$ cat config.mk
export PLATFORM = asap7
export DESIGN_NAME = register_file
export DESIGN_NICKNAME = d
export VERILOG_FILES = /design/src/rtl/register_file_pkg.sv /design/src/rtl/register_file_reg_cell.sv /design/src/rtl/register_file.sv
export SDC_FILE = /design/constraint.sdc
export NUM_CORES = 1
export LEC_CHECK = 0
export ABC_AREA = 1
export BUFFER_PORTS_ARGS = -buffer_cell BUFx2_ASAP7_75t_R
export CAP_MARGIN = 20
export CORE_ASPECT_RATIO = 1.2
export CORE_MARGIN = 1
export CORE_UTILIZATION = 25
export CORNER = TC
export CTS_BUF_LIST = BUFx4_ASAP7_75t_R BUFx8_ASAP7_75t_R
export DETAILED_ROUTE_END_ITERATION = 8
export GPL_ROUTABILITY_DRIVEN = 0
export REMOVE_ABC_BUFFERS = 1
export SLEW_MARGIN = 20
export SYNTH_ARGS = -nofsm -noshare
export SYNTH_HDL_FRONTEND = slang
export SYNTH_SLANG_ARGS = --single-unit
$ cat constraint.sdc
# times in ps, capacitances in fF
create_clock -name clk -period 220 [get_ports clk]
set_clock_uncertainty 20 [all_clocks]
set_input_delay 44 -clock clk [delete_from_list [all_inputs] [get_ports clk]]
set_output_delay 44 -clock clk [all_outputs]
set_load 1 [all_outputs]
$ cat src/rtl/register_file_pkg.sv
// Shared widths and architectural register addresses for the register file.
package register_file_pkg;

    localparam int DEFAULT_DATA_W = 8;
    localparam int DEFAULT_ADDR_W = 3;

    // Fixed architectural map; addresses 5..7 are general purpose.
    localparam int REG_A  = 0;
    localparam int REG_X  = 1;
    localparam int REG_Y  = 2;
    localparam int REG_Z  = 3;
    localparam int REG_SP = 4;

    function automatic int reg_count(input int addr_w);
        return 1 << addr_w;
    endfunction

endpackage

$ cat src/rtl/register_file_reg_cell.sv
// One storage word: loads d on a rising clk when load is high, clears asynchronously.
module rf_reg_cell #(
    parameter int DATA_W = 8
) (
    input  logic              clk,
    input  logic              rst,
    input  logic              load,
    input  logic [DATA_W-1:0] d,
    output logic [DATA_W-1:0] q
);

    logic [DATA_W-1:0] q_reg;

    always_ff @(posedge clk or posedge rst) begin
        if (rst) begin
            q_reg <= '0;
        end else if (load) begin
            q_reg <= d;
        end
    end

    assign q = q_reg;

endmodule

$ cat src/rtl/register_file.sv
// Register file: one write port through a one-hot decoder, two independent
// combinational read ports with no write-to-read bypass.
module register_file
    import register_file_pkg::*;
#(
    parameter int DATA_W = DEFAULT_DATA_W,
    parameter int ADDR_W = DEFAULT_ADDR_W
) (
    input  logic              clk,
    input  logic              rst,
    input  logic [ADDR_W-1:0] reg_addr1,
    input  logic [ADDR_W-1:0] reg_addr2,
    input  logic [ADDR_W-1:0] write_addr,
    input  logic [DATA_W-1:0] write_data,
    input  logic              write_enable,
    output logic [DATA_W-1:0] out_1,
    output logic [DATA_W-1:0] out_2
);

    localparam int NUM_REGS = reg_count(ADDR_W);

    logic [NUM_REGS-1:0] write_sel;
    logic [DATA_W-1:0]   reg_q [NUM_REGS];

    genvar gi;
    generate
        for (gi = 0; gi < NUM_REGS; gi++) begin : g_cell
            // The cell's own reset term blocks any load while rst is high.
            assign write_sel[gi] = write_enable && (write_addr == ADDR_W'(gi));

            rf_reg_cell #(
                .DATA_W (DATA_W)
            ) u_cell (
                .clk  (clk),
                .rst  (rst),
                .load (write_sel[gi]),
                .d    (write_data),
                .q    (reg_q[gi])
            );
        end
    endgenerate

    // Every address value selects a real cell, so the outputs are never X once reset.
    assign out_1 = reg_q[reg_addr1];
    assign out_2 = reg_q[reg_addr2];

endmodule

$ cat asap7_excerpts/config.mk
# Excerpt of asap7/config.mk
# The design's config.mk overrides what is set with ?=.
export DONT_USE_CELLS          = *x1p*_ASAP7* *xp*_ASAP7*
export DONT_USE_CELLS          += SDF* ICG*
export MIN_ROUTING_LAYER       ?= M2
export MIN_CLK_ROUTING_LAYER   ?= M4
export MAX_ROUTING_LAYER       ?= M7
$ cat asap7_excerpts/tech.lef
# Excerpt of asap7/lef/asap7_tech_1x_201209.lef
LAYER M2
  TYPE ROUTING ;
  DIRECTION HORIZONTAL ;
  WIDTH 0.018 ;
  PITCH 0.045 0.036 ;
END M2
LAYER M3
  TYPE ROUTING ;
  DIRECTION VERTICAL ;
  PITCH 0.036 ;
  WIDTH 0.018 ;
END M3
LAYER M4
  TYPE ROUTING ;
  DIRECTION HORIZONTAL ;
  PITCH 0.048 ;
  WIDTH 0.024 ;
END M4
LAYER M5
  TYPE ROUTING ;
  DIRECTION VERTICAL ;
  PITCH 0.048 ;
  WIDTH 0.024 ;
END M5
LAYER M6
  TYPE ROUTING ;
  DIRECTION HORIZONTAL ;
  PITCH 0.064 ;
  WIDTH 0.032 ;
END M6
LAYER M7
  TYPE ROUTING ;
  DIRECTION VERTICAL ;
  PITCH 0.064 ;
  WIDTH 0.032 ;
  TYPE ROUTING ;
  DIRECTION VERTICAL ;
END M7
# Excerpt of asap7/lef/asap7sc7p5t_28_R_1x_220121a.lef
SITE asap7sc7p5t
  CLASS CORE ;
  SIZE 0.054 BY 0.270 ;
END asap7sc7p5t
$ cat asap7_excerpts/setRC.tcl
# Excerpt of asap7/setRC.tcl
# Resistance in kohm and capacitance in fF, per um of wire. Final timing uses extracted values instead.
set_layer_rc -layer M2 -resistance 4.62311E-02 -capacitance 1.84542E-01
set_layer_rc -layer M3 -resistance 3.63251E-02 -capacitance 1.53955E-01
set_layer_rc -layer M4 -resistance 2.03083E-02 -capacitance 1.89434E-01
set_layer_rc -layer M5 -resistance 1.93005E-02 -capacitance 1.71593E-01
set_layer_rc -layer M6 -resistance 1.18619E-02 -capacitance 1.76146E-01
set_layer_rc -layer M7 -resistance 1.25311E-02 -capacitance 1.47030E-01
set_wire_rc -signal -resistance 3.23151E-02 -capacitance 1.73323E-01
set_wire_rc -clock -resistance 5.13971E-02 -capacitance 1.44549E-01
$ cat asap7_excerpts/cells.lib
/* Parts of the Liberty data used for synthesis and timing (excerpt, values as in the source). It
   holds, for a selection of cell families, the type with the most total area after synthesis of the
   first run. It also covers part of the worst setup path after synthesis of the first run. Some of
   that path's arcs have their delay table, with only the index points near the path's slews and
   loads. Where several tables fit an arc's edges, the slowest sets its delay; tables that set no
   delay on this path are left out. The other tables are samples, cut to their first index points.
   All files have the units and conditions of the first. Other cells, attributes and tables are
   omitted. */
/* asap7/lib/NLDM/asap7sc7p5t_AO_RVT_TT_nldm_211120.lib.gz */
library (asap7sc7p5t_AO_RVT_TT_nldm_211120) {
  delay_model : table_lookup;
  capacitive_load_unit (1,ff);
  leakage_power_unit : "1pW";
  time_unit : "1ps";
  voltage_unit : "1V";
  input_threshold_pct_fall : 50;
  input_threshold_pct_rise : 50;
  nom_temperature : 25;
  nom_voltage : 0.7;
  output_threshold_pct_fall : 50;
  output_threshold_pct_rise : 50;
  slew_lower_threshold_pct_fall : 10;
  slew_lower_threshold_pct_rise : 10;
  slew_upper_threshold_pct_fall : 90;
  slew_upper_threshold_pct_rise : 90;
  operating_conditions (PVT_0P7V_25C) {
    process : 1;
    temperature : 25;
    voltage : 0.7;
  }
  cell (AOI21x1_ASAP7_75t_R) {
    area : 0.11664;
    leakage_power () {
      value : 126.959;
    }
    pin (Y) {
      direction : output;
      function : "(!A1 * !B) + (!A2 * !B)";
    }
    pin (A1) {
      direction : input;
      capacitance : 1.11252;
    }
    pin (A2) {
      direction : input;
      capacitance : 0.963289;
    }
    pin (B) {
      direction : input;
      capacitance : 1.13437;
    }
  }
}
/* asap7/lib/NLDM/asap7sc7p5t_INVBUF_RVT_TT_nldm_220122.lib.gz */
library (asap7sc7p5t_INVBUF_RVT_TT_nldm_211120) {
  lu_table_template (delay_template_7x7_x1) {
    variable_1 : input_net_transition;
    variable_2 : total_output_net_capacitance;
  }
  cell (BUFx4f_ASAP7_75t_R) {
    area : 0.11664;
    pin (Y) {
      direction : output;
      function : "A";
      timing () {
        related_pin : "A";
        timing_sense : positive_unate;
        timing_type : combinational;
        cell_fall (delay_template_7x7_x1) {
          index_1 ("5, 10");
          index_2 ("5.76, 11.52, 23.04");
          values ( \
            "20.5875, 25.786, 35.4786", \
            "22.2991, 27.5197, 37.2111" \
          );
        }
      }
    }
    pin (A) {
      direction : input;
      capacitance : 1.00419;
    }
  }
  cell (INVx1_ASAP7_75t_R) {
    area : 0.04374;
    pin (Y) {
      direction : output;
      function : "!A";
      timing () {
        related_pin : "A";
        timing_sense : negative_unate;
        timing_type : combinational;
        cell_rise (delay_template_7x7_x1) {
          index_1 ("20, 40");
          index_2 ("2.88, 5.76, 11.52");
          values ( \
            "21.1646, 32.4575, 55.0418", \
            "28.2361, 39.9619, 62.513" \
          );
        }
      }
    }
    pin (A) {
      direction : input;
      capacitance : 0.619928;
    }
  }
}
/* asap7/lib/NLDM/asap7sc7p5t_OA_RVT_TT_nldm_211120.lib.gz */
library (asap7sc7p5t_OA_RVT_TT_nldm_211120) {
  lu_table_template (delay_template_7x7_x1) {
    variable_1 : input_net_transition;
    variable_2 : total_output_net_capacitance;
  }
  cell (OAI21x1_ASAP7_75t_R) {
    area : 0.11664;
    leakage_power () {
      value : 140.085;
    }
    pin (Y) {
      direction : output;
      function : "(!A1 * !A2) + (!B)";
      timing () {
        related_pin : "B";
        timing_sense : negative_unate;
        timing_type : combinational;
        when : "(!A1 * A2)";
        cell_fall (delay_template_7x7_x1) {
          index_1 ("80, 160");
          index_2 ("0.72, 1.44, 2.88");
          values ( \
            "20.6534, 25.3402, 32.9824", \
            "26.772, 32.9743, 43.1117" \
          );
        }
      }
    }
    pin (A1) {
      direction : input;
      capacitance : 1.1124;
    }
    pin (A2) {
      direction : input;
      capacitance : 0.952497;
    }
    pin (B) {
      direction : input;
      capacitance : 1.25069;
    }
  }
}
/* asap7/lib/NLDM/asap7sc7p5t_SEQ_RVT_TT_nldm_220123.lib */
library (asap7sc7p5t_SEQ_RVT_TT_nldm_220123) {
  power_lut_template (passive_power_template_7x1) {
    variable_1 : input_transition_time;
  }
  cell (DFFASRHQNx1_ASAP7_75t_R) {
    area : 0.37908;
    leakage_power () {
      value : 288.555;
    }
    pin (QN) {
      direction : output;
      function : "IQN";
    }
    pin (CLK) {
      direction : input;
      capacitance : 0.462899;
      internal_power () {
        when : "(!D * !RESETN * !SETN * !QN)";
        rise_power (passive_power_template_7x1) {
          index_1 ("5, 10, 20");
          values ( \
            "0.267014, 0.264108, 0.259228" \
          );
        }
      }
    }
    pin (D) {
      direction : input;
      capacitance : 0.561679;
    }
    pin (RESETN) {
      direction : input;
      capacitance : 0.73979;
    }
    pin (SETN) {
      direction : input;
      capacitance : 1.07945;
    }
    ff (IQN,IQNN) {
      clear : "!SETN";
      clocked_on : "CLK";
      next_state : "!D";
      preset : "!RESETN";
    }
  }
}
/* asap7/lib/NLDM/asap7sc7p5t_SIMPLE_RVT_TT_nldm_211120.lib.gz */
library (asap7sc7p5t_SIMPLE_RVT_TT_nldm_211120) {
  lu_table_template (delay_template_7x7_x1) {
    variable_1 : input_net_transition;
    variable_2 : total_output_net_capacitance;
  }
  power_lut_template (power_template_7x7_x1) {
    variable_1 : input_transition_time;
    variable_2 : total_output_net_capacitance;
  }
  cell (NAND2x1_ASAP7_75t_R) {
    area : 0.08748;
    leakage_power () {
      value : 91.2355;
    }
    pin (Y) {
      direction : output;
      function : "(!A) + (!B)";
      timing () {
        related_pin : "A";
        timing_sense : negative_unate;
        timing_type : combinational;
        cell_rise (delay_template_7x7_x1) {
          index_1 ("20, 40");
          index_2 ("0.72, 1.44");
          values ( \
            "15.7507, 18.7545", \
            "21.3315, 25.3203" \
          );
        }
      }
      internal_power () {
        related_pin : "B";
        rise_power (power_template_7x7_x1) {
          index_1 ("5, 10");
          index_2 ("0.72, 1.44, 2.88");
          values ( \
            "0.193895, 0.201608, 0.207855", \
            "0.186267, 0.19231, 0.1993" \
          );
        }
      }
    }
    pin (A) {
      direction : input;
      capacitance : 0.990183;
    }
    pin (B) {
      direction : input;
      capacitance : 0.990331;
    }
  }
  cell (NOR2x1_ASAP7_75t_R) {
    area : 0.08748;
    leakage_power () {
      value : 82.0628;
    }
    pin (Y) {
      direction : output;
      function : "(!A * !B)";
    }
    pin (A) {
      direction : input;
      capacitance : 1.00136;
    }
    pin (B) {
      direction : input;
      capacitance : 1.01718;
    }
  }
}
The excerpt's cells in the synthesized netlist of the first run --
Cells by type:
- DFFASRHQNx1 | count 64, area 24.261 um^2
- NAND2x1 | count 96, area 8.398 um^2
- OAI21x1 | count 64, area 7.465 um^2
- NOR2x1 | count 82, area 7.173 um^2
- AOI21x1 | count 32, area 3.732 um^2
- INVx1 | count 57, area 2.493 um^2
- BUFx4f | count 4, area 0.467 um^2
- types not in the excerpt (13) | count 142, area 13.457 um^2
- total | count 541, area 67.447 um^2

Cell delays on the worst setup path before layout of the first run --
No wires, ideal clock.
Start of the path: path type input-to-output, arrival at the input port 44.0 ps
Arcs:
- BUFx4f | timing arc A to Y, transitions fall to fall, input slew 0.0 ps, fanout 9, load capacitance 10.63 fF, cell delay 23.2 ps
- INVx1 | timing arc A to Y, transitions fall to rise, input slew 22.3 ps, fanout 8, load capacitance 9.99 fF, cell delay 49.9 ps
- OAI21x1 | timing arc B to Y, transitions rise to fall, input slew 89.5 ps, fanout 1, load capacitance 0.95 fF, cell delay 23.0 ps
- NAND2x1 | timing arc A to Y, transitions fall to rise, input slew 26.1 ps, fanout 1, load capacitance 1.00 fF, cell delay 18.7 ps
End of the path: arrival 158.9 ps, required time 156.0 ps, path slack -2.9 ps

==> results of run 1 <==
worst paths after layout:
path                            cells past startpoint                     to             startpoint  slack, ps
max in group asynchronous                           5  g_cell[6].u_cell.q[5]                    rst         99
worst min-delay path                                3  g_cell[1].u_cell.q[2]          write_data[2]          3
worst max register to register                      4  g_cell[1].u_cell.q[6]  g_cell[1].u_cell.q[6]         43
min in group asynchronous                           4  g_cell[5].u_cell.q[6]                    rst          5
worst max-delay path                                5               out_1[2]  g_cell[5].u_cell.q[2]        -63
worst min register to register                      2  g_cell[7].u_cell.q[0]  g_cell[7].u_cell.q[0]         52
critical path, stage by stage, from the launching register on:
cell	delay [ps]
DFFASRHQNx1	69
AND2x2	29
NOR2x1	13
OAI21x1	11
NAND2x1	15
BUFx3	20
metrics by stage:
stage               hold slack (ps)  instance area [um^2]  util, %
global placement              41.85                 80.92    30.36
global route                 0.4356                 85.09    31.92
detailed placement            43.33                 80.92    30.36
finish                        3.311                 85.09    31.92
floorplan                     34.67                 67.30        -
CTS                          0.1301                 84.40    31.67
where the power goes:
part           switching, W  internal, W
Clock              0.000133    0.0000912
Sequential        0.0000352     0.000372
Combinational      0.000239     0.000211
final cells by class:
type                            count  area share [%]
Clock buffer                       10           1.199
Clock inverter                      6          0.4969
Inverter                           66           4.181
Multi-Input combinational cell    382           43.73
Sequential cell                    64           28.51
Tap cell                          132           4.524
Tie cell                           64           3.290
Timing Repair Buffer              121           14.07
routing by layer:
metal / vias to the layer above / GRT usage, % / wire length [um]
M1: 1961 / - / -
M2: 2722 / 13.11 / 594
M3: 163 / 11.51 / 783
M4: 27 / 1.039 / 91
M5: 0 / 1.595 / 34
M6: 0 / 0 / 0
M7: - / 0 / 0
cell families (layout without fill, tap and decap cells):
family / Yosys count / in the layout
buf+inv: 94 / 203
compound gates: 160 / 160
simple gates: 222 / 222
flops: 64 / 64
other cells: 1 / 64
cells in the final DEF, fill, tap and decap left out, drive strengths merged:
cell / instances
INV: 72
NOR2: 84
OA21: 16
OAI21: 64
AND2: 34
AO21: 48
BUF: 131
AOI21: 32
NAND2: 104
TIEHI: 64
DFFASRHQN: 64
timing repair:
item	CTS	global route
pin swaps	33	11
setup buffers	8	3
setup endpoints to repair	16	16
hold buffers	11	3
gates resized for setup	37	14
endpoints found under the hold margin	28	5
==> flow_summary.yaml, run 1 <==
logic_synthesis:
  synth_top_area_share_pct: 35.97
  ys_warn_count: 1
  ys_types: 20
  async_reset_ff_share_pct: 100.0
  synthAdderAreaFrac_pct: 0
  yosys.area_share.simple_pct: 29.74
  synthCells: 541
  synth_compound_area_share_pct: 25.42
  synth_area_um2: 67.45
  syn_avg_cell_area_um2: 0.1247
  ys_seq_area_share_pct: 35.97
  synth_largest_area_cell: "DFFASRHQNx1"
  synth.most_common_cell: "NAND2x1"
  synth_comb_area_leader: "simple AND/OR/NAND/NOR gates"
  ys.flop_type: "DFFASRHQNx1"
  synth_commonest_cells: "NAND2x1, NOR2x1, DFFASRHQNx1, OAI21x1, INVx1"
  synth-xor-area-share_pct: 0
  synth_area_leaders: "DFFASRHQNx1, NAND2x1, OAI21x1, NOR2x1, AOI21x1"
  ys_ff_latch: 64
routing:
  vias: 4873
  drtIter0Drc: 112
  finalWirelength_um: 1503
  ant_nets: 0
  drtPass1Iterations: 3
  drt_drc_violations_left: 0
  wl_per_cell_um: 1.779
  avgViaCountPerCell: 5.767
global_route:
  overflow: 0
  grt_pass1_vias: 4410
  grt_start_max_net_pins: 29
  grtUsageTotal_pct: 5.618
  grt_pass1_wl_um: 2376
clocking:
  cts-root-buf: "BUFx4"
  clockBufferDepth: 2
  tritoncts: "done"
  clk_latency_ps: 62
  path_clk_slew_ps: 21
  numCtsBuffers: 9
  htree_levels: 3
  cts.sinks: 64
run:
  cap_violations: 0
run_status:
  outcome: "finished, violations left"
  violations: "negative setup slack"
finish:
  antenna_cells: 0
  drive_gt1_share_pct: 35.06
  stdcell_count: 845
  area_growth_pct: 26.16
  register_area_um2: 24.26
  multi_input_area_um2: 37.21
  fill_cells: 1307
  largest_reg_flops: 64
  fin_nets: 728
setup_path:
  required_ps: 156
  setup.worst_path.start_class: "flip-flop"
  worstPathArrival_ps: 219
  worstPathMaxFanout: 3
  crit_type: "flip-flop to primary output"
  crit_path_end_kind: "primary output"
placement:
  numPlacedInstances: 804
  post-dp-hpwl_um: 1145
  dp_slack_ps: -42.28
  placement.io_buffers: 35
sta:
  setup_viol: 16
  fin_tns_setup_ps: -959.9
  period_needed_ps: 283.4
  setup_ws_ps: -63.35
  hold_violations: 0
  tightest_slew_ps: 85.70
  fin_crit_sh_pct: 128.8
  fmax_ghz: 3.529
  slew-limit-headroom_pct: 73.22
  slew_violations: 0
  rsz0062_at_grt: "yes"
die:
  core_um2: 266.6
  dieWidth_um: 16.99
  fp-row-count: 66
  die_area_um2: 339.8
  num_io_pins: 36
  die_height_um: 19.99
  start_util_pct: 25.30
pwr:
  power.density_nw_per_um2: 12700
  vdd.ir_drop.worst_v: 0.002925
  p_total_w: 0.001081
  p_leak_nw: 62.38
min_path:
  worstHoldPathType: "primary input to flip-flop"
Note: power is estimated with default switching activity, not from simulation.
==> inputs of run 2 (changes only) <==
==> constraint.sdc (replaced) <==
# times in ps, capacitances in fF
create_clock -name clk -period 370 [get_ports clk]
set_clock_uncertainty 20 [all_clocks]
set_input_delay 74 -clock clk [delete_from_list [all_inputs] [get_ports clk]]
set_output_delay 74 -clock clk [all_outputs]
set_load 1 [all_outputs]
==> run 2 against run 1 <==
Against the previous run: total power is 45% lower; non-clock buffer count is 74 lower; sequential cell count stayed put; cell count is 8.9% lower; clock-buffer cell count is 1 higher; combinational power is 50% lower; first-iteration DRC count is 29% lower; highest routed layer unchanged; register-to-register slack better by 180 ps; worst setup slack better by 100 ps; the run now ends clean; design area is 9.8% lower.
==> flow_summary.yaml, run 2 (synthesis results as in run 1) <==
finish:
  area_growth_pct: 13.77
  antenna_cells: 0
  final_util_pct: 28.79
  largest_reg_flops: 64
  mostFrequentLayoutCell: "NAND2x1"
  fin_nets: 654
  drive_gt1_share_pct: 21.94
  mostFrequentLayoutCells: "NAND2x1, NOR2x1, OAI21x1, DFFASRHQNx1, TIEHIx1"
sta:
  fmax_ghz: 3.031
  rsz0062_at_grt: "no"
  slew-limit-headroom_pct: 68.37
  setup_ws_ps: 40.06
  slew_violations: 0
  fin_crit_sh_pct: 89.17
  tightest_slew_ps: 101.2
  period_needed_ps: 329.9
  hold_violations: 0
  fin_tns_setup_ps: 0
  setup_viol: 0
clocking:
  cts_hold_buf: 0
  tritoncts: "done"
  cts-root-buf: "BUFx4"
  postCtsSetupBuffers: 0
  post_cts_resized: 0
  cts.sinks: 64
  numCtsBuffers: 9
  clk_latency_ps: 61
  htree_levels: 3
  clockBufferDepth: 2
  path_clk_slew_ps: 22
pwr:
  power.density_nw_per_um2: 7810
  p_leak_nw: 49.02
  vdd.ir_drop.worst_v: 0.001893
  p_total_w: 0.0005993
setup_path:
  worstPathMaxFanout: 16
  cp.buffers_inverters: 3
  slowest_stage: "INVx2"
  crit_path_end_kind: "primary output"
  setup.worst_path.start_class: "primary input"
  crit_type: "primary input to primary output"
  slowest_delay_ps: 47
  required_ps: 276
  path_delay_family: "buffers and inverters"
  worstPathArrival_ps: 236
  crit_chain: "BUFx2 > INVx2 > NAND2x1 > AOI21x1 > OAI21x1 > NAND2x1 > BUFx2"
routing:
  wl_per_cell_um: 1.897
  wl_m4_um: 80
  drt_drc_violations_left: 0
  drtIter0Drc: 80
  dr_wl_m3_um: 755
  ant_nets: 0
  drtPass1Iterations: 5
  avgViaCountPerCell: 5.890
  vias: 4535
  finalWirelength_um: 1461
  wl_m2_um: 584
die:
  core_um2: 266.6
  dieWidth_um: 16.99
  num_io_pins: 36
  start_util_pct: 25.30
  fp-row-count: 66
  die_height_um: 19.99
  die_area_um2: 339.8
placement:
  post-dp-hpwl_um: 983.3
  dp_slack_ps: 38.53
  placement.io_buffers: 35
global_route:
  grt_start_max_net_pins: 33
  grt_pass1_wl_um: 2259
  grt_pass1_vias: 4191
  overflow: 0
  grtUsageTotal_pct: 5.396
min_path:
  worstHoldPathType: "primary input to async pin"
run_status:
  outcome: "complete, no violations"
run:
  cap_violations: 0
## run 2: cell count changes in the layout (fill, tap and decap cells not counted), sizes merged
cell	change
BUF	-73
INV	-2
## run 2: final timing paths
kind | start | end | slack, ps | depth (start not counted)
min in group clk | write_data[4] | g_cell[5].u_cell.q[4] | 16 | 2
worst min-delay path | rst | g_cell[4].u_cell.q[6] | 6 | 2
worst max-delay path | reg_addr1[0] | out_1[5] | 40 | 7
worst min register to register | g_cell[1].u_cell.q[7] | g_cell[1].u_cell.q[7] | 53 | 2
worst max register to register | g_cell[5].u_cell.q[1] | g_cell[5].u_cell.q[1] | 220 | 2
max in group asynchronous | rst | g_cell[3].u_cell.q[5] | 239 | 3
## run 2: power breakdown
part           switching [W]  leakage [nW]  total [W]  internal [W]
Sequential         0.0000169          11.1   0.000238      0.000221
Clock              0.0000727          1.76   0.000137     0.0000642
Combinational       0.000133          36.2   0.000224     0.0000915
## run 2: layout make-up
| cell class | count | area, um^2 |
|---|---|---|
| multi-input combinational | 382 | 37.21 |
| tap | 132 | 3.849 |
| clock buffer | 11 | 1.268 |
| fill | 1290 | 189.8 |
| inverter | 66 | 3.047 |
| tie | 64 | 2.799 |
| sequential | 64 | 24.26 |
| clock inverter | 4 | 0.2333 |
| timing repair buffer | 47 | 4.068 |
## run 2: metrics by stage
step | cells | hold WS (ps) | area, um^2
global placement | 755 | 53.44 | 75.23
CTS | 770 | 5.420 | 76.73
detailed placement | 755 | 53.20 | 75.23
floorplan | 576 | 51.49 | 67.30
global route | 770 | 3.303 | 76.73
finish | 770 | 5.828 | 76.73
## run 2: per-layer routing
layer	GRT usage (%)	part of all wire (%)	vias to the layer above
M7	0	0	-
M6	0	0	0
M5	1.736	2.8	0
M4	1.051	5.5	32
M3	11.05	52	153
M2	12.37	40	2538
M1	-	-	1812
